--- src/rtl/spi_pkg.sv ---
// rtl/spi_pkg.sv - shared types and constants for the display-link SPI master
package spi_pkg;
  localparam int unsigned BYTE_W         = 8;
  localparam int unsigned CLKDIV_DEFAULT = 4;
  localparam int unsigned GAP_DEFAULT    = 8;

  typedef enum logic [2:0] {
    ST_IDLE,
    ST_LOAD,
    ST_SHIFT,
    ST_STALL,
    ST_TAIL,
    ST_GAP
  } spi_state_e;
endpackage

--- src/rtl/spi_clk_div.sv ---
// rtl/spi_clk_div.sv - restartable half-period counter for the SPI master
// tick_o marks the last clk of a half-period; pre_tick_o the one before it.
module spi_clk_div
  import spi_pkg::*;
#(
  parameter int unsigned CLKDIV = CLKDIV_DEFAULT
) (
  input  logic clk,
  input  logic rst,
  input  logic restart_i,
  output logic tick_o,
  output logic pre_tick_o
);
  logic [7:0] cnt_q, cnt_d;

  assign tick_o     = (cnt_q == 8'(CLKDIV - 1));
  assign pre_tick_o = (cnt_q == 8'(CLKDIV - 2));

  always_comb begin
    cnt_d = cnt_q + 8'd1;
    if (restart_i || tick_o) cnt_d = '0;
  end

  always_ff @(posedge clk or posedge rst) begin
    if (rst) cnt_q <= '0;
    else     cnt_q <= cnt_d;
  end
endmodule

--- src/rtl/spi_master.sv ---
// rtl/spi_master.sv - byte-stream SPI master with active-high frame select
// Frames are byte sequences ended by last; ss stays high across back-to-back bytes.
module spi_master
  import spi_pkg::*;
#(
  parameter int unsigned CLKDIV = CLKDIV_DEFAULT,
  parameter int unsigned GAP    = GAP_DEFAULT
) (
  input  logic              clk,
  input  logic              rst,
  input  logic [BYTE_W-1:0] data,
  input  logic              valid,
  input  logic              last,
  output logic              ready,
  output logic              sclk,
  output logic              ss,
  output logic              mosi,
  output logic              busy,
  output logic              done
);
  spi_state_e        state_q, state_d;
  logic [BYTE_W-1:0] shreg_q, shreg_d;
  logic [2:0]        bit_q, bit_d;
  logic [7:0]        gap_q, gap_d;
  logic              last_q, last_d;
  logic              sclk_q, sclk_d;
  logic              ss_q, ss_d;
  logic              mosi_q, mosi_d;
  logic              ready_q, ready_d;
  logic              busy_q, busy_d;
  logic              done_q, done_d;
  logic              tick, pre_tick, restart, accept, bit0_end;

  assign accept   = valid && ready_q;
  assign bit0_end = (state_q == ST_SHIFT) && sclk_q && (bit_q == 3'd0) && tick;
  assign restart  = (state_d != state_q);

  spi_clk_div #(.CLKDIV(CLKDIV)) u_clk_div (
    .clk        (clk),
    .rst        (rst),
    .restart_i  (restart),
    .tick_o     (tick),
    .pre_tick_o (pre_tick)
  );

  always_ff @(posedge clk or posedge rst) begin
    if (rst) state_q <= ST_IDLE;
    else     state_q <= state_d;
  end

  always_comb begin
    state_d = state_q;
    case (state_q)
      ST_IDLE:  if (accept) state_d = ST_LOAD;
      ST_LOAD:  if (tick) state_d = ST_SHIFT;
      ST_SHIFT: begin
        if (bit0_end) begin
          if (last_q)      state_d = ST_TAIL;
          else if (accept) state_d = ST_SHIFT;
          else             state_d = ST_STALL;
        end
      end
      ST_STALL: if (accept) state_d = ST_LOAD;
      ST_TAIL:  if (tick) state_d = ST_GAP;
      ST_GAP:   if (gap_q == 8'(GAP - 1)) state_d = ST_IDLE;
      default:  state_d = ST_IDLE;
    endcase
  end

  always_comb begin
    sclk_d  = sclk_q;
    ss_d    = ss_q;
    mosi_d  = mosi_q;
    shreg_d = shreg_q;
    bit_d   = bit_q;
    last_d  = last_q;
    gap_d   = '0;
    done_d  = 1'b0;
    case (state_q)
      ST_IDLE: if (accept) ss_d = 1'b1;
      ST_LOAD: if (tick) sclk_d = 1'b1;
      ST_SHIFT: begin
        if (tick) begin
          sclk_d = !sclk_q;
          if (sclk_q && (bit_q != 3'd0)) begin
            bit_d  = bit_q - 3'd1;
            mosi_d = shreg_q[bit_q - 3'd1];
          end
        end
      end
      ST_TAIL: begin
        if (tick) begin
          ss_d   = 1'b0;
          done_d = 1'b1;
        end
      end
      ST_GAP:  gap_d = gap_q + 8'd1;
      default: ;
    endcase
    // A mid-frame accept lands on the bit0 falling edge, so new bit7 leads the low half.
    if (accept) begin
      shreg_d = data;
      last_d  = last;
      mosi_d  = data[BYTE_W-1];
      bit_d   = 3'd7;
    end
    busy_d  = (state_d != ST_IDLE);
    ready_d = (state_d == ST_IDLE) || (state_d == ST_STALL) ||
              ((state_q == ST_SHIFT) && sclk_q && (bit_q == 3'd0) && !last_q && pre_tick);
  end

  always_ff @(posedge clk or posedge rst) begin
    if (rst) begin
      shreg_q <= '0;
      bit_q   <= '0;
      gap_q   <= '0;
      last_q  <= 1'b0;
      sclk_q  <= 1'b0;
      ss_q    <= 1'b0;
      mosi_q  <= 1'b0;
      ready_q <= 1'b0;
      busy_q  <= 1'b0;
      done_q  <= 1'b0;
    end else begin
      shreg_q <= shreg_d;
      bit_q   <= bit_d;
      gap_q   <= gap_d;
      last_q  <= last_d;
      sclk_q  <= sclk_d;
      ss_q    <= ss_d;
      mosi_q  <= mosi_d;
      ready_q <= ready_d;
      busy_q  <= busy_d;
      done_q  <= done_d;
    end
  end

  assign ready = ready_q;
  assign sclk  = sclk_q;
  assign ss    = ss_q;
  assign mosi  = mosi_q;
  assign busy  = busy_q;
  assign done  = done_q;
endmodule

--- config.mk ---
export PLATFORM = asap7
export DESIGN_NAME = spi_master
export DESIGN_NICKNAME = d
export VERILOG_FILES = /design/src/rtl/spi_pkg.sv /design/src/rtl/spi_clk_div.sv /design/src/rtl/spi_master.sv
export SDC_FILE = /design/constraint.sdc
export NUM_CORES = 1
export LEC_CHECK = 0
export BUFFER_PORTS_ARGS = -buffer_cell BUFx2_ASAP7_75t_R
export CAP_MARGIN = 20
export CORE_UTILIZATION = 45
export CORNER = TC
export DETAILED_ROUTE_END_ITERATION = 7
export PLACE_DENSITY = 0.74
export SYNTH_ARGS = -nofsm -noshare
export SYNTH_HDL_FRONTEND = slang
export SYNTH_SLANG_ARGS = --single-unit
--- constraint.sdc ---
# times in ps, capacitances in fF
create_clock -name clk -period 620 [get_ports clk]
set_input_delay 31 -clock clk [delete_from_list [all_inputs] [get_ports clk]]
set_output_delay 31 -clock clk [all_outputs]
set_load 5 [all_outputs]
--- asap7_excerpts/config.mk ---
# From asap7/config.mk (excerpt)
# A value set with ?= is a default, which the design's own settings replace.
export DONT_USE_CELLS          = *x1p*_ASAP7* *xp*_ASAP7*
export DONT_USE_CELLS          += SDF* ICG*
export IO_PLACER_H             ?= M4
export IO_PLACER_V             ?= M5
export PLACE_DENSITY ?= 0.60
export MIN_ROUTING_LAYER       ?= M2
export MIN_CLK_ROUTING_LAYER   ?= M4
export MAX_ROUTING_LAYER       ?= M7
--- asap7_excerpts/tech.lef ---
# From asap7/lef/asap7_tech_1x_201209.lef (excerpt)
LAYER M1
  TYPE ROUTING ;
  DIRECTION VERTICAL ;
  PITCH 0.036 ;
  WIDTH 0.018 ;
END M1
LAYER M2
  TYPE ROUTING ;
  DIRECTION HORIZONTAL ;
  WIDTH 0.018 ;
  PITCH 0.045 0.036 ;
END M2
LAYER M3
  TYPE ROUTING ;
  DIRECTION VERTICAL ;
  PITCH 0.036 ;
  WIDTH 0.018 ;
END M3
LAYER M4
  TYPE ROUTING ;
  DIRECTION HORIZONTAL ;
  PITCH 0.048 ;
  WIDTH 0.024 ;
END M4
LAYER M5
  TYPE ROUTING ;
  DIRECTION VERTICAL ;
  PITCH 0.048 ;
  WIDTH 0.024 ;
END M5
LAYER M6
  TYPE ROUTING ;
  DIRECTION HORIZONTAL ;
  PITCH 0.064 ;
  WIDTH 0.032 ;
END M6
LAYER M7
  TYPE ROUTING ;
  DIRECTION VERTICAL ;
  PITCH 0.064 ;
  WIDTH 0.032 ;
  TYPE ROUTING ;
  DIRECTION VERTICAL ;
END M7
# From asap7/lef/asap7sc7p5t_28_R_1x_220121a.lef (excerpt)
SITE asap7sc7p5t
  CLASS CORE ;
  SIZE 0.054 BY 0.270 ;
END asap7sc7p5t
--- asap7_excerpts/setRC.tcl ---
# From asap7/setRC.tcl (excerpt)
# kohm/um and fF/um, for estimates until the routed wires are extracted.
set_layer_rc -layer M2 -resistance 4.62311E-02 -capacitance 1.84542E-01
set_layer_rc -layer M3 -resistance 3.63251E-02 -capacitance 1.53955E-01
set_layer_rc -layer M4 -resistance 2.03083E-02 -capacitance 1.89434E-01
set_layer_rc -layer M5 -resistance 1.93005E-02 -capacitance 1.71593E-01
set_layer_rc -layer M6 -resistance 1.18619E-02 -capacitance 1.76146E-01
set_layer_rc -layer M7 -resistance 1.25311E-02 -capacitance 1.47030E-01
set_wire_rc -signal -resistance 3.23151E-02 -capacitance 1.73323E-01
set_wire_rc -clock -resistance 5.13971E-02 -capacitance 1.44549E-01
--- asap7_excerpts/cells.lib ---
/* Excerpt of the cell library that the flow read, with its values unchanged. It holds, for a
   selection of cell families, the type with the most instances after synthesis of the first run. It
   also covers part of the worst setup path after synthesis of the first run. Delay tables are given
   for some arcs of that path. All files have the units and conditions of the first. Other cells,
   attributes and tables are omitted. */
/* asap7/lib/NLDM/asap7sc7p5t_INVBUF_RVT_TT_nldm_220122.lib.gz */
library (asap7sc7p5t_INVBUF_RVT_TT_nldm_211120) {
  delay_model : table_lookup;
  capacitive_load_unit (1,ff);
  leakage_power_unit : "1pW";
  time_unit : "1ps";
  voltage_unit : "1V";
  nom_temperature : 25;
  nom_voltage : 0.7;
  operating_conditions (PVT_0P7V_25C) {
    process : 1;
    temperature : 25;
    voltage : 0.7;
  }
  lu_table_template (delay_template_7x7_x1) {
    variable_1 : input_net_transition;
    variable_2 : total_output_net_capacitance;
  }
  cell (BUFx6f_ASAP7_75t_R) {
    area : 0.1458;
    pin (Y) {
      direction : output;
      function : "A";
      max_capacitance : 184.32;
      timing () {
        related_pin : "A";
        timing_sense : positive_unate;
        timing_type : combinational;
        cell_fall (delay_template_7x7_x1) {
          index_1 ("5, 10, 20, 40, 80, 160, 320");
          index_2 ("2.88, 5.76, 11.52, 23.04, 46.08, 92.16, 184.32");
          values ( \
            "15.8558, 18.1043, 21.8641, 28.5753, 41.4033, 66.7055, 117.228", \
            "17.6858, 19.9362, 23.7036, 30.4251, 43.2495, 68.5685, 119.083", \
            "21.2604, 23.4789, 27.2467, 33.9522, 46.7578, 72.028, 122.543", \
            "27.2737, 29.6023, 33.501, 40.2615, 53.0502, 78.4474, 128.971", \
            "35.5785, 38.1133, 42.1747, 49.1103, 61.9839, 87.2891, 137.748", \
            "46.8189, 49.6562, 54.0969, 61.3466, 74.2953, 99.6163, 150.213", \
            "62.2754, 65.5446, 70.569, 78.3292, 91.6669, 116.761, 167" \
          );
        }
      }
    }
    pin (A) {
      direction : input;
      capacitance : 1.20287;
    }
  }
  cell (INVx1_ASAP7_75t_R) {
    area : 0.04374;
    leakage_power () {
      value : 51.1588;
    }
    pin (Y) {
      direction : output;
      function : "!A";
      max_capacitance : 46.08;
    }
    pin (A) {
      direction : input;
      capacitance : 0.619928;
    }
  }
}
/* asap7/lib/NLDM/asap7sc7p5t_OA_RVT_TT_nldm_211120.lib.gz */
library (asap7sc7p5t_OA_RVT_TT_nldm_211120) {
  cell (OA21x2_ASAP7_75t_R) {
    area : 0.10206;
    leakage_power () {
      value : 177.822;
    }
    pin (Y) {
      direction : output;
      function : "(A1 * B) + (A2 * B)";
      max_capacitance : 92.16;
    }
    pin (A1) {
      direction : input;
      capacitance : 0.554684;
    }
    pin (A2) {
      direction : input;
      capacitance : 0.584891;
    }
    pin (B) {
      direction : input;
      capacitance : 0.572654;
    }
  }
}
/* asap7/lib/NLDM/asap7sc7p5t_SEQ_RVT_TT_nldm_220123.lib */
library (asap7sc7p5t_SEQ_RVT_TT_nldm_220123) {
  cell (DFFASRHQNx1_ASAP7_75t_R) {
    area : 0.37908;
    leakage_power () {
      value : 288.555;
    }
    pin (QN) {
      direction : output;
      function : "IQN";
      max_capacitance : 46.08;
    }
    pin (CLK) {
      direction : input;
      capacitance : 0.462899;
    }
    pin (D) {
      direction : input;
      capacitance : 0.561679;
    }
    pin (RESETN) {
      direction : input;
      capacitance : 0.73979;
    }
    pin (SETN) {
      direction : input;
      capacitance : 1.07945;
    }
    ff (IQN,IQNN) {
      clear : "!SETN";
      clocked_on : "CLK";
      next_state : "!D";
      preset : "!RESETN";
    }
  }
}
/* asap7/lib/NLDM/asap7sc7p5t_SIMPLE_RVT_TT_nldm_211120.lib.gz */
library (asap7sc7p5t_SIMPLE_RVT_TT_nldm_211120) {
  lu_table_template (delay_template_7x7_x1) {
    variable_1 : input_net_transition;
    variable_2 : total_output_net_capacitance;
  }
  cell (AND2x2_ASAP7_75t_R) {
    area : 0.08748;
    leakage_power () {
      value : 149.786;
    }
    pin (Y) {
      direction : output;
      function : "(A * B)";
      max_capacitance : 92.16;
      timing () {
        related_pin : "A";
        timing_sense : positive_unate;
        timing_type : combinational;
        cell_fall (delay_template_7x7_x1) {
          index_1 ("5, 10, 20, 40, 80, 160, 320");
          index_2 ("1.44, 2.88, 5.76, 11.52, 23.04, 46.08, 92.16");
          values ( \
            "19.9919, 23.1239, 28.4419, 38.1415, 57.0317, 94.551, 169.473", \
            "21.725, 24.9537, 30.1952, 40.002, 58.8645, 96.4032, 171.287", \
            "25.4196, 28.5315, 33.8085, 43.554, 62.4467, 99.9708, 174.893", \
            "32.0602, 35.2617, 40.5906, 50.3558, 69.2527, 106.786, 181.715", \
            "42.0096, 45.4473, 51.0381, 60.9304, 79.8153, 117.313, 192.227", \
            "56.0245, 59.8294, 65.762, 75.786, 94.7709, 132.358, 207.182", \
            "75.3548, 79.7091, 86.2756, 96.7841, 115.751, 153.2, 228.1" \
          );
        }
      }
    }
    pin (A) {
      direction : input;
      capacitance : 0.483326;
    }
    pin (B) {
      direction : input;
      capacitance : 0.526322;
    }
  }
  cell (NAND2x1_ASAP7_75t_R) {
    area : 0.08748;
    leakage_power () {
      value : 91.2355;
    }
    pin (Y) {
      direction : output;
      function : "(!A) + (!B)";
      max_capacitance : 46.08;
    }
    pin (A) {
      direction : input;
      capacitance : 0.990183;
    }
    pin (B) {
      direction : input;
      capacitance : 0.990331;
    }
  }
  cell (OR4x1_ASAP7_75t_R) {
    area : 0.10206;
    pin (Y) {
      direction : output;
      function : "(A) + (B) + (C) + (D)";
      max_capacitance : 46.08;
      timing () {
        related_pin : "C";
        timing_sense : positive_unate;
        timing_type : combinational;
        cell_fall (delay_template_7x7_x1) {
          index_1 ("5, 10, 20, 40, 80, 160, 320");
          index_2 ("0.72, 1.44, 2.88, 5.76, 11.52, 23.04, 46.08");
          values ( \
            "35.9731, 40.037, 46.6531, 57.6871, 77.3839, 115.103, 189.812", \
            "37.0221, 41.0928, 47.6996, 58.7343, 78.4318, 116.153, 190.878", \
            "39.0437, 43.1296, 49.7185, 60.7637, 80.4681, 118.192, 192.902", \
            "42.902, 46.9748, 53.553, 64.5761, 84.3151, 121.999, 196.723", \
            "48.9047, 53.1594, 59.9944, 71.2785, 91.1183, 128.847, 203.599", \
            "57.799, 62.252, 69.3914, 80.9664, 101.113, 139.253, 214.079", \
            "72.4638, 77.395, 85.0351, 97.0847, 117.632, 155.857, 231.049" \
          );
        }
      }
    }
    pin (A) {
      direction : input;
      capacitance : 0.596175;
    }
    pin (B) {
      direction : input;
      capacitance : 0.551855;
    }
    pin (C) {
      direction : input;
      capacitance : 0.547777;
    }
    pin (D) {
      direction : input;
      capacitance : 0.567232;
    }
  }
}
Cells and area after synthesis of the first run, for the excerpt's cell types
{"lib_cell": "DFFASRHQNx1", "n": 37, "area_um2": 14.026}
{"lib_cell": "INVx1", "n": 22, "area_um2": 0.962}
{"lib_cell": "NAND2x1", "n": 20, "area_um2": 1.750}
{"lib_cell": "AND2x2", "n": 15, "area_um2": 1.312}
{"lib_cell": "OA21x2", "n": 13, "area_um2": 1.327}
{"lib_cell": "OR4x1", "n": 4, "area_um2": 0.408}
{"lib_cell": "BUFx6f", "n": 1, "area_um2": 0.146}
{"lib_cell": "types not in the excerpt (25)", "n": 88, "area_um2": 9.346}
{"lib_cell": "all cells", "n": 200, "area_um2": 29.277}

Cell delays on the worst setup path before layout of the first run
Ideal clock, no wire load.
{"block": "synth_launch", "path_type": "register to register", "launch_clock_arrival_ps": 0.0}
{"lib_cell": "DFFASRHQNx1", "arc": "CLK->QN", "edges": "rise->fall", "in_slew_ps": 0.0, "fanout": 4, "output_load_fF": 3.08, "arc_delay_ps": 66.4, "out_arrival_ps": 66.4}
{"lib_cell": "OR3x1", "arc": "A->Y", "edges": "fall->fall", "in_slew_ps": 39.4, "fanout": 5, "output_load_fF": 3.15, "arc_delay_ps": 45.6, "out_arrival_ps": 112.0}
{"lib_cell": "OR4x1", "arc": "C->Y", "edges": "fall->fall", "in_slew_ps": 28.3, "fanout": 3, "output_load_fF": 2.09, "arc_delay_ps": 47.7, "out_arrival_ps": 159.7}
{"lib_cell": "AND2x2", "arc": "B->Y", "edges": "fall->fall", "in_slew_ps": 23.5, "fanout": 1, "output_load_fF": 0.55, "arc_delay_ps": 23.6, "out_arrival_ps": 183.2}
{"lib_cell": "OR4x1", "arc": "B->Y", "edges": "fall->fall", "in_slew_ps": 7.2, "fanout": 1, "output_load_fF": 1.20, "arc_delay_ps": 37.5, "out_arrival_ps": 220.8}
{"lib_cell": "BUFx6f", "arc": "A->Y", "edges": "fall->fall", "in_slew_ps": 17.5, "fanout": 4, "output_load_fF": 2.57, "arc_delay_ps": 20.1, "out_arrival_ps": 240.9}
{"lib_cell": "AO21x2", "arc": "A1->Y", "edges": "fall->fall", "in_slew_ps": 7.7, "fanout": 8, "output_load_fF": 3.99, "arc_delay_ps": 30.7, "out_arrival_ps": 271.6}
{"lib_cell": "AND2x2", "arc": "A->Y", "edges": "fall->fall", "in_slew_ps": 19.7, "fanout": 1, "output_load_fF": 0.56, "arc_delay_ps": 23.4, "out_arrival_ps": 295.1}
{"block": "synth_capture", "t_arrival_ps": 295.1, "required_time_ps": 612.0, "path_slack_ps": 316.9}

==> results of run 1 <==
critical path: cells and delay by family, from the launching register on:
family                 cells  cell delay (ps)
and+or+nand+nor            4              168
DFF                        1               89
AOI/OAI and AO/OA          1               34
buffers and inverters      1               22
cell usage after synthesis (all sizes together):
cell | n | area share, %
OR3 | 13 | 3.9
DFFASRHQN | 37 | 48
AO32 | 1 | 0.40
AO31 | 1 | 0.80
NAND2 | 20 | 6.0
AO21 | 11 | 3.4
AND2 | 16 | 5.0
BUF | 8 | 2.2
NOR2 | 5 | 1.5
AND5 | 2 | 0.80
OAI21 | 3 | 1.2
AND4 | 5 | 1.8
OA211 | 4 | 1.6
NAND3 | 1 | 0.55
TIEHI | 1 | 0.15
OR2 | 4 | 1.2
XNOR2 | 3 | 1.6
XOR2 | 6 | 3.3
AND3 | 13 | 4.4
OR4 | 4 | 1.4
AO221 | 2 | 1.0
INV | 23 | 3.5
OA21 | 13 | 4.5
OA31 | 1 | 0.75
AOI21 | 3 | 1.2
where the power goes:
part           switching [mW]  internal [mW]
Clock                  0.0244         0.0163
Sequential             0.0156         0.0798
Combinational          0.0473         0.0492
state kept, by name, indices dropped and copies added (netlist names):
register / count
sclk: 1
mosi: 1
last_q: 1
gap_q: 8
state_q: 3
ss: 1
u_clk_div.cnt_q: 8
bit_q: 3
shreg_q: 8
done: 1
ready: 1
busy: 1
kinds of logic after synthesis:
kind of cell,Yosys count,share of synthesized area (%)
DFF,37,47.91
AOI/OAI and AO/OA,39,14.84
and+or+nand+nor,83,26.44
other,1,0.1494
xor gates and xnor gates,9,4.930
buffers and inverters,31,5.727
final timing paths:
check                                start                      endpoint  slack (ps)  cells past startpoint
max                        ready$_DFF_PP0_  u_clk_div.cnt_q[3]$_DFF_PP0_         287                      6
min                                  valid          bit_q[0]$_DFFE_PP0P_           4                      2
max reg2reg                ready$_DFF_PP0_  u_clk_div.cnt_q[3]$_DFF_PP0_         287                      6
min reg2reg                 ss$_DFFE_PP0P_                ss$_DFFE_PP0P_          56                      1
max in group asynchronous              rst  u_clk_div.cnt_q[6]$_DFF_PP0_         578                      3
min in group asynchronous              rst                done$_DFF_PP0_          11                      3
stage by stage:
| step | std cells | utilization [%] | cell area (um^2) | power [mW] | hold slack (ps) |
|---|---|---|---|---|---|
| 2_1_floorplan | 236 | - | 30.85 | 0.1847 | 41.67 |
| 5_1_grt | 316 | 54.68 | 34.22 | 0.2413 | 0.6763 |
| 3_5_place_dp | 304 | 53.08 | 33.21 | 0.1931 | 58.44 |
| 3_3_place_gp | 304 | 53.08 | 33.21 | 0.1926 | 57.19 |
| 6_report | 316 | 54.68 | 34.22 | 0.2327 | 4.157 |
| 4_1_cts | 316 | 54.68 | 34.22 | 0.2330 | 3.152 |
cell type report:
| type | instances | area share, % |
|---|---|---|
| flip-flops and latches | 37 | 40.99 |
| multi-input cells | 131 | 39.54 |
| well taps | 58 | 4.942 |
| repair buffers | 22 | 4.729 |
| tie cells | 37 | 4.729 |
| inverters | 23 | 2.983 |
| clock buffers | 6 | 1.662 |
| clock inverters | 2 | 0.4261 |
metal layers:
layer | up-vias | part of all wire, % | global-route usage, %
M6 | 0 | 0 | 0
M4 | 17 | 9.3 | 2.028
M1 | 746 | - | -
M3 | 104 | 49 | 11.54
M5 | 0 | 2.8 | 2.156
M7 | - | 0 | 0
M2 | 1088 | 39 | 13.72
==> flow_metrics.env, run 1 <==
export IMPL_drc=0
export IMPL_crit_type="reg2reg"
export IMPL_grt_overflow=0
export IMPL_pre_cts_ws_ps=294.4
export IMPL_multi_input_area_um2=13.53
export IMPL_dr_total_vias=1955
export IMPL_dieArea_um2=101.3
export IMPL_avgSynthCellArea_um2=0.1464
export IMPL_syn_cell_area_um2=29.28
export IMPL_post_cts_setup_buffer_count=0
export IMPL_wirelength_um=461
export IMPL_grt_pass1_wl_um=773
export IMPL_syn_to_final_growth_pct=16.88
export IMPL_final_cell_mix="DFFASRHQNx1, TIEHIx1, BUFx2"
export IMPL_setup_tns_ps=0
export IMPL_avgRoutedWirePerCell_um=1.459
export IMPL_grt_max_degree=38
export IMPL_chipWidth_um=10.07
export IMPL_rsz0062_at_grt="no"
export IMPL_hold_class="in2reg"
export IMPL_core_region_area_um2=62.58
export IMPL_first_pass_iters=4
export IMPL_worstSetupEndpointType="flip-flop"
export IMPL_fillers=347
export IMPL_die_h_um=10.07
export IMPL_m2_length_um=178
export IMPL_drv_slew=0
export IMPL_period_minus_slack_ps=332.9
export IMPL_clk_path_buf_depth=2
export IMPL_finalClockSkew_ps=4.734
export IMPL_maxSlewHeadroom_pct=64.53
export IMPL_cp_start_kind="flip-flop"
export IMPL_crit_slowest_cell="DFFASRHQNx1"
export IMPL_cts_buffers=5
export IMPL_grt_use_total_pct=6.005
export IMPL_crit_fanout=12
export IMPL_drv_cap=0
export IMPL_drt_iter0_markers=78
export IMPL_wl_m3_um=227
export IMPL_cts_hold_buf=4
export IMPL_status="finished clean"
export IMPL_initial_utilization_pct=46.79
export IMPL_clock_fmax_mhz=3004
export IMPL_leakagePower_nw=23.87
export IMPL_worst_pin_slew_ps=113.5
export IMPL_cts_root_buffer="BUFx2"
export IMPL_ys_seq_area_share_pct=47.91
export IMPL_dp_hpwl_um=338.9
export IMPL_ys_warn_count=1
export IMPL_clkSlewWorstSetupHoldPaths_ps=35
export IMPL_clock_latency_ps=53
export IMPL_ant_nets=0
export IMPL_cts_max_level=2
export IMPL_finalCritPeriodShare_pct=53.69
export IMPL_cts_repair_resized=0
export IMPL_yosys_register_bits=37
export IMPL_final_hold_viol_count=0
export IMPL_vdd_ir_drop_max_uv=1183
export IMPL_row_count=29
export IMPL_wl_m4_um=43
export IMPL_worstPathCellList="INVx2 > NAND2x1 > AND5x1 > OR4x1 > AO21x2 > AND3x2"
export IMPL_seqCellArea_um2=14.03
export IMPL_grt_pass1_vias=1726
export IMPL_drive_above_1_share_pct=32.95
export IMPL_powerDensity_nw_per_um2=6800
export IMPL_portBuffers=17
export IMPL_gp_congestion=0.5294
export IMPL_crit_arrival_ps=370
export IMPL_slowest_delay_ps=89
export IMPL_ys_types=32
export IMPL_synth_cells=200
export IMPL_vias_per_cell=6.187
export IMPL_setup_viol=0
export IMPL_fin_ws_ps=287.1
export IMPL_diodes=0
export IMPL_required_ps=657
export IMPL_cts_tree="built"
export IMPL_nets=269
export IMPL_pin_count=18
export IMPL_cts_sinks=37
Power figures use the tool's default switching activity.
==> inputs of run 2 (changes only) <==
--- a/config.mk
+++ b/config.mk
@@ -5,12 +5,13 @@
 export SDC_FILE = /design/constraint.sdc
 export NUM_CORES = 1
 export LEC_CHECK = 0
+export ABC_AREA = 1
 export BUFFER_PORTS_ARGS = -buffer_cell BUFx2_ASAP7_75t_R
 export CAP_MARGIN = 20
 export CORE_UTILIZATION = 45
 export CORNER = TC
 export DETAILED_ROUTE_END_ITERATION = 7
-export PLACE_DENSITY = 0.74
+export PLACE_DENSITY = 0.73
 export SYNTH_ARGS = -nofsm -noshare
 export SYNTH_HDL_FRONTEND = slang
 export SYNTH_SLANG_ARGS = --single-unit
==> constraint.sdc (replaced) <==
# times in ps, capacitances in fF
create_clock -name clk -period 324 [get_ports clk]
set_input_delay 16.2 -clock clk [delete_from_list [all_inputs] [get_ports clk]]
set_output_delay 16.2 -clock clk [all_outputs]
set_load 5 [all_outputs]
==> run 2 against run 1 <==
  * Die area grew 14%
  * Total power grew 140%
  * Clock power grew 90%
  * Sequential power grew 93%
  * Utilization grew 0.072 points
  * Via count grew 14%
  * Global-route usage grew 0.35 points
  * Clock skew grew 0.72 ps
  * Worst hold slack gained 1.7 ps
  * Fmax grew 8.3%
  * Critical path type unchanged
==> flow_metrics.env, run 2 <==
export IMPL_status="finished clean"
export IMPL_setup_tns_ps=0
export IMPL_design_area_um2=41.13
export IMPL_maxSlewHeadroom_pct=63.66
export IMPL_clkSlewWorstSetupHoldPaths_ps=36
export IMPL_synth_top_cell_area_share_pct=40.85
export IMPL_synth_common_cells="INVx1, DFFASRHQNx1, NAND2x1, NOR2x1, AND3x1"
export IMPL_first_pass_iters=3
export IMPL_postSynth_asyncResetShare_pct=100.0
export IMPL_cts_max_level=2
export IMPL_crit_fanout=8
export IMPL_m2_length_um=193
export IMPL_grt_pass1_vias=2204
export IMPL_hp_start="data[2]"
export IMPL_dp_hpwl_um=427.6
export IMPL_setup_viol=0
export IMPL_grt_max_degree=38
export IMPL_required_ps=358
export IMPL_grtUsagem3_pct=14.70
export IMPL_drc=0
export IMPL_rsz0062_at_grt="no"
export IMPL_final_cell_mix="INVx1, DFFASRHQNx1, TIEHIx1"
export IMPL_initial_utilization_pct=45.71
export IMPL_drt_iter0_markers=37
export IMPL_instances_no_fill=391
export IMPL_grt_pass1_wl_um=930
export IMPL_yosysTopAreaCell="DFFASRHQNx1"
export IMPL_post_dp_cell_area_um2=39.40
export IMPL_grt_use_total_pct=6.359
export IMPL_dp_cells=369
export IMPL_top_regs="gap_q x8, shreg_q x8, u_clk_div.cnt_q x8"
export IMPL_wirelength_um=542
export IMPL_gp_congestion=0.5298
export IMPL_worstSetupEndpointType="flip-flop"
export IMPL_leakagePower_nw=28.95
export IMPL_rr_startpoint="state_q[0]$_DFF_PP0_"
export IMPL_cp_start_kind="flip-flop"
export IMPL_clk_path_buf_depth=2
export IMPL_cts_repair_resized=0
export IMPL_synth_cells=245
export IMPL_row_count=32
export IMPL_m4_usage_pct=1.937
export IMPL_finalCritPeriodShare_pct=94.88
export IMPL_yosys_register_bits=37
export IMPL_avgRoutedWirePerCell_um=1.386
export IMPL_synthFlopType="DFFASRHQNx1"
export IMPL_fin_ws_ps=16.57
export IMPL_synth_most_common_cell="INVx1"
export IMPL_syn_cell_area_um2=34.34
export IMPL_min_to="shreg_q[2]$_DFFE_PP0P_"
export IMPL_r2r_slack_ps=17
export IMPL_hold_class="in2reg"
export IMPL_drv_slew=0
export IMPL_hold_worst_slack_ps=5.883
export IMPL_drive_above_1_share_pct=29.66
export IMPL_core_region_area_um2=75.12
export IMPL_cts_tree="built"
export IMPL_cts_buffers=5
export IMPL_m2_usage_pct=12.73
export IMPL_powerDensity_nw_per_um2=13460
export IMPL_finalClockSkew_ps=5.452
export IMPL_portBuffers=17
export IMPL_final_hold_viol_count=0
export IMPL_syn_to_final_growth_pct=19.79
export IMPL_busiest_layer="M3"
export IMPL_ys_seq_area_share_pct=40.85
export IMPL_ant_nets=0
export IMPL_die_h_um=10.74
export IMPL_pre_cts_ws_ps=19.55
export IMPL_grt_overflow=0
export IMPL_vdd_ir_drop_max_uv=2959
export IMPL_holdPathStages=4
export IMPL_nets=338
export IMPL_cts_root_buffer="BUFx2"
export IMPL_worst_pin_slew_ps=116.3
export IMPL_dieArea_um2=115.2
export IMPL_diodes=0
export IMPL_yosys_top_cells_area="DFFASRHQNx1, NAND2x1, NOR2x1"
export IMPL_clock_fmax_mhz=3253
export IMPL_drv_cap=0
export IMPL_chipWidth_um=10.74
export IMPL_ys_types=36
export IMPL_fillers=409
export IMPL_wl_m3_um=301
export IMPL_crit_arrival_ps=341
export IMPL_pin_count=18
export IMPL_cts_sinks=37
export IMPL_ys_warn_count=1
export IMPL_clock_latency_ps=54
export IMPL_avgSynthCellArea_um2=0.1401
export IMPL_dr_total_vias=2238
export IMPL_period_minus_slack_ps=307.4
export IMPL_final_common_cell="INVx1"
export IMPL_r2r_cells=9
export IMPL_reg2reg_to="u_clk_div.cnt_q[4]$_DFF_PP0_"
export IMPL_wl_m4_um=35
export IMPL_crit_type="reg2reg"
export IMPL_vias_per_cell=5.724
==> run 2: changes by cell type after synthesis, moves of 5 or more <==
cell	delta
INVx1	+18
NOR2x1	+17
OR3x1	-12
NOR3x1	+11
AND3x1	+10
AND2x2	-9
NAND2x2	+9
OA21x2	-6
BUFx2	-5
NAND3x1	+5
NOR2x2	+5
OAI21x1	+5
==> run 2: per-stage QoR <==
stage | power, mW | utilization (%)
global placement | 0.4757 | 52.45
global route | 0.5774 | 54.76
finish | 0.5536 | 54.76
CTS | 0.5583 | 54.66
detailed placement | 0.4797 | 52.45
floorplan | 0.4434 | -
==> run 2: power breakdown <==
part	internal, mW	leakage, nW	switching (mW)
registers	0.155	5.98	0.0286
clock network	0.0312	0.801	0.0461
logic	0.109	22.2	0.183
==> run 2: worst max path at each step <==
stage	end	cells past startpoint	start
floorplan	u_clk_div.cnt_q[0]$_DFF_PP0_	9	u_clk_div.cnt_q[3]$_DFF_PP0_
global placement	u_clk_div.cnt_q[6]$_DFF_PP0_	9	state_q[0]$_DFF_PP0_
detailed placement	u_clk_div.cnt_q[4]$_DFF_PP0_	9	state_q[0]$_DFF_PP0_
CTS	u_clk_div.cnt_q[4]$_DFF_PP0_	9	state_q[0]$_DFF_PP0_
global route	u_clk_div.cnt_q[6]$_DFF_PP0_	9	state_q[0]$_DFF_PP0_
finish	u_clk_div.cnt_q[4]$_DFF_PP0_	9	state_q[0]$_DFF_PP0_
==> run 2: per-layer routing <==
| layer | up-vias | share of wire [%] |
|---|---|---|
| M7 | - | 0 |
| M6 | 0 | 0 |
| M5 | 0 | 2.2 |
| M4 | 16 | 6.5 |
| M3 | 77 | 56 |
| M2 | 1251 | 36 |
| M1 | 894 | - |
==> run 2: logic make-up after synthesis <==
kind of cell | count (synthesis) | synth area share [%]
AOI/OAI and AO/OA | 35 | 10.74
xor gates and xnor gates | 7 | 3.270
buffers and inverters | 52 | 8.620
DFF | 37 | 40.85
other | 1 | 0.1274
and+or+nand+nor | 113 | 36.39
==> run 2: worst max-delay path, cell delays in order, from the launching register on <==
cell and delay [ps]:
DFFASRHQNx1 88, INVx4 26, NAND2x2 16, NOR2x1 25, OAI21x1 20, NAND2x1 22
NOR2x2 19, NAND3x1 21, NAND2x2 29, NOR3x1 17
==> run 2: what timing repair did <==
| item | CTS | global route |
|---|---|---|
| setup endpoints to repair | 0 | 0 |
| hold endpoints to repair | 48 | 1 |
| hold buffers | 13 | 1 |
| setup buffers | 0 | 0 |
==> run 2: layout make-up <==
| type | count | area [um^2] | area share (%) |
|---|---|---|---|
| multi-input combinational | 155 | 17.31 | 42.08 |
| sequential | 37 | 14.03 | 34.10 |
| timing repair buffer | 46 | 3.572 | 8.685 |
| inverter | 44 | 2.027 | 4.927 |
| tap | 64 | 1.866 | 4.537 |
| tie | 37 | 1.618 | 3.935 |
| clock buffer | 6 | 0.5686 | 1.382 |
| clock inverter | 2 | 0.1458 | 0.3545 |
==> inputs of run 3 (changes only) <==
--- a/config.mk
+++ b/config.mk
@@ -11,7 +11,9 @@
 export CORE_UTILIZATION = 45
 export CORNER = TC
 export DETAILED_ROUTE_END_ITERATION = 7
-export PLACE_DENSITY = 0.73
+export PLACE_DENSITY = 0.74
 export SYNTH_ARGS = -nofsm -noshare
 export SYNTH_HDL_FRONTEND = slang
+export SYNTH_HIERARCHICAL = 1
+export SYNTH_MINIMUM_KEEP_SIZE = 0
 export SYNTH_SLANG_ARGS = --single-unit
==> run 3 against run 2 <==
  * The run now ends with negative setup slack unresolved
  * Setup slack worse by 44 ps
  * Total power increased by 10%
  * Utilization is 3.8 points higher
  * Synthesized area increased by 0.93%
  * Register-to-register slack lost 44 ps
  * Combinational power rose by 23%
  * Critical path depth increased by 7
  * Global-route usage grew 0.071 points
  * Sequential cell count unchanged
  * Critical endpoint is now u_clk_div/cnt_q[6]$_DFF_PP0_
  * Sequential share of layout area shrank 2.4 points
  * Wire length grew 0.74%
  * Worst hold slack worse by 1.1 ps
==> flow_metrics.env, run 3 <==
export IMPL_first_pass_iters=2
export IMPL_initial_utilization_pct=45.85
export IMPL_grt_pass1_wl_um=965
export IMPL_violations="negative setup slack"
export IMPL_drv_slew=0
export IMPL_yosys_register_bits=37
export IMPL_clock_fmax_mhz=2849
export IMPL_worst_pin_slew_ps=254.7
export IMPL_synth_most_common_cell="INVx1"
export IMPL_cp_start_kind="flip-flop"
export IMPL_clock_latency_ps=53
export IMPL_synth_compound_area_share_pct=14.09
export IMPL_synthAdderAreaFrac_pct=0
export IMPL_crit_type="reg2reg"
export IMPL_vdd_ir_drop_max_uv=3437
export IMPL_portBuffers=17
export IMPL_synthFlopType="DFFASRHQNx1"
export IMPL_rsz0062_at_grt="yes"
export IMPL_nets=375
export IMPL_synthXorXnorAreaFrac_pct=2.819
export IMPL_avgRoutedWirePerCell_um=1.276
export IMPL_hold_class="in2async"
export IMPL_syn_cell_area_um2=34.66
export IMPL_synth_top_cell_area_share_pct=40.47
export IMPL_ant_nets=0
export IMPL_synth_comb_area_leader="simple AND/OR/NAND/NOR gates"
export IMPL_chipWidth_um=10.78
export IMPL_final_cell_mix="BUFx2, DFFASRHQNx1, TIEHIx1"
export IMPL_dr_total_vias=2355
export IMPL_row_count=32
export IMPL_postSynth_asyncResetShare_pct=100.0
export IMPL_status="complete, but fails checks"
export IMPL_dr_max_layer_used="M5"
export IMPL_wirelength_um=546
export IMPL_final_hold_viol_count=0
export IMPL_yosys_top_cells_area="DFFASRHQNx1, NOR2x1, NAND2x1"
export IMPL_grt_pass1_vias=2310
export IMPL_pin_count=18
export IMPL_ys_types=33
export IMPL_cts_root_buffer="BUFx2"
export IMPL_cts_buffers=5
export IMPL_finalClockSkew_ps=6.563
export IMPL_setup_viol=6
export IMPL_clk_path_buf_depth=2
export IMPL_final_common_cell="BUFx2"
export IMPL_drv_cap=0
export IMPL_cts_tree="built"
export IMPL_dieArea_um2=116.1
export IMPL_cts_max_level=2
export IMPL_fin_ws_ps=-26.95
export IMPL_leakagePower_nw=35.35
export IMPL_maxSlewHeadroom_pct=20.42
export IMPL_ys_warn_count=33
export IMPL_crit_fanout=6
export IMPL_ys_seq_area_share_pct=40.47
export IMPL_grt_max_degree=30
export IMPL_drt_iter0_markers=27
export IMPL_finalCritPeriodShare_pct=108.3
export IMPL_top_regs="gap_q x8, shreg_q x8, u_clk_div/cnt_q x8"
export IMPL_grt_overflow=0
export IMPL_dp_hpwl_um=437.4
export IMPL_drive_above_1_share_pct=34.34
export IMPL_hold_worst_slack_ps=4.830
export IMPL_clkSlewWorstSetupHoldPaths_ps=34
export IMPL_period_minus_slack_ps=351.0
export IMPL_core_region_area_um2=75.58
export IMPL_required_ps=355
export IMPL_vias_per_cell=5.502
export IMPL_pre_cts_ws_ps=-31.03
export IMPL_worstSetupEndpointType="flip-flop"
export IMPL_syn_to_final_growth_pct=27.64
export IMPL_die_h_um=10.78
export IMPL_powerDensity_nw_per_um2=13790
export IMPL_drc=0
export IMPL_wl_m4_um=29
export IMPL_yosys_area_share_simple_pct=33.36
export IMPL_m2_length_um=220
export IMPL_synth_common_cells="INVx1, DFFASRHQNx1, NOR2x1, NAND2x1, AO21x1"
export IMPL_gp_congestion=0.5507
export IMPL_grt_use_total_pct=6.430
export IMPL_wl_m3_um=280
export IMPL_crit_arrival_ps=382
export IMPL_avgSynthCellArea_um2=0.1364
export IMPL_r2r_slack_ps=-27
export IMPL_cts_sinks=37
export IMPL_diodes=0
export IMPL_yosysTopAreaCell="DFFASRHQNx1"
export IMPL_synth_cells=254
run 3: through the flow:
stage	power, mW	area [um^2]	std cells	setup TNS (ps)	utilization [%]
3_3_place_gp	0.5316	41.67	396	-136.2	55.13
5_1_grt	0.6344	44.24	428	-251.8	58.53
4_1_cts	0.6225	44.22	428	-177.4	58.51
3_5_place_dp	0.5336	41.67	396	-170.9	55.13
2_1_floorplan	0.4687	36.46	289	-295.6	-
6_report	0.6099	44.24	428	-141.0	58.53
run 3: final timing paths:
kind	from	to	cells past startpoint
min reg2reg	ss$_DFFE_PP0P_	ss$_DFFE_PP0P_	2
max reg2reg	u_clk_div/cnt_q[7]$_DFF_PP0_	u_clk_div/cnt_q[6]$_DFF_PP0_	16
min in group clk	valid	bit_q[2]$_DFFE_PP0P_	3
max	u_clk_div/cnt_q[7]$_DFF_PP0_	u_clk_div/cnt_q[6]$_DFF_PP0_	16
max in group asynchronous	rst	busy$_DFF_PP0_	3
min	rst	u_clk_div/cnt_q[3]$_DFF_PP0_	4
run 3: cell families (layout without fill, tap and decap cells):
logic type             count (synthesis)  in the layout
AO/OA/AOI/OAI                         46             46
XOR/XNOR                               6              6
buffers and inverters                 52            127
flip-flops                            37             37
other                                  2             37
AND/OR/NAND/NOR                      111            111
run 3: critical path: stages (launching register included):
cell	delay [ps]
DFFASRHQNx1	69
AND2x4	26
NAND2x2	11
INVx2	8
AND3x1	17
BUFx6f	23
INVx6	11
OAI21x1	12
NAND2x1	14
NAND2x1	12
NOR2x1	17
NAND3x1	12
NAND2x1	17
OAI21x1	16
INVx2	12
OAI21x1	29
AOI21x1	21
run 3: routing by layer:
layer  track usage, %  up-vias
M7                  0        -
M6                  0        0
M5              1.491        0
M4              1.829       15
M3              13.48       74
M2              14.45     1295
M1                  -      971
run 3: repair_timing:
action / in CTS / in global routing
hold buffers: 20 / 0
pin swaps: 3 / 4
resized for setup: 1 / 1
hold endpoints to repair: 18 / 0
setup buffers: 4 / 2
setup endpoints to repair: 7 / 9
run 3: report_power, final:
group	internal, mW	total (mW)	leakage (nW)	switching (mW)
Clock	0.0303	0.0738	0.725	0.0435
Sequential	0.153	0.177	6.01	0.0240
Combinational	0.158	0.359	28.6	0.202
Total	0.341	0.610	35.3	0.269
run 3: cell type report:
type | instances | area (um^2)
fill | 392 | 31.35
multi-input combinational | 163 | 17.61
sequential | 37 | 14.03
timing repair buffer | 76 | 6.284
inverter | 43 | 2.143
tap | 64 | 1.866
tie | 37 | 1.618
clock buffer | 7 | 0.6124
clock inverter | 1 | 0.07290
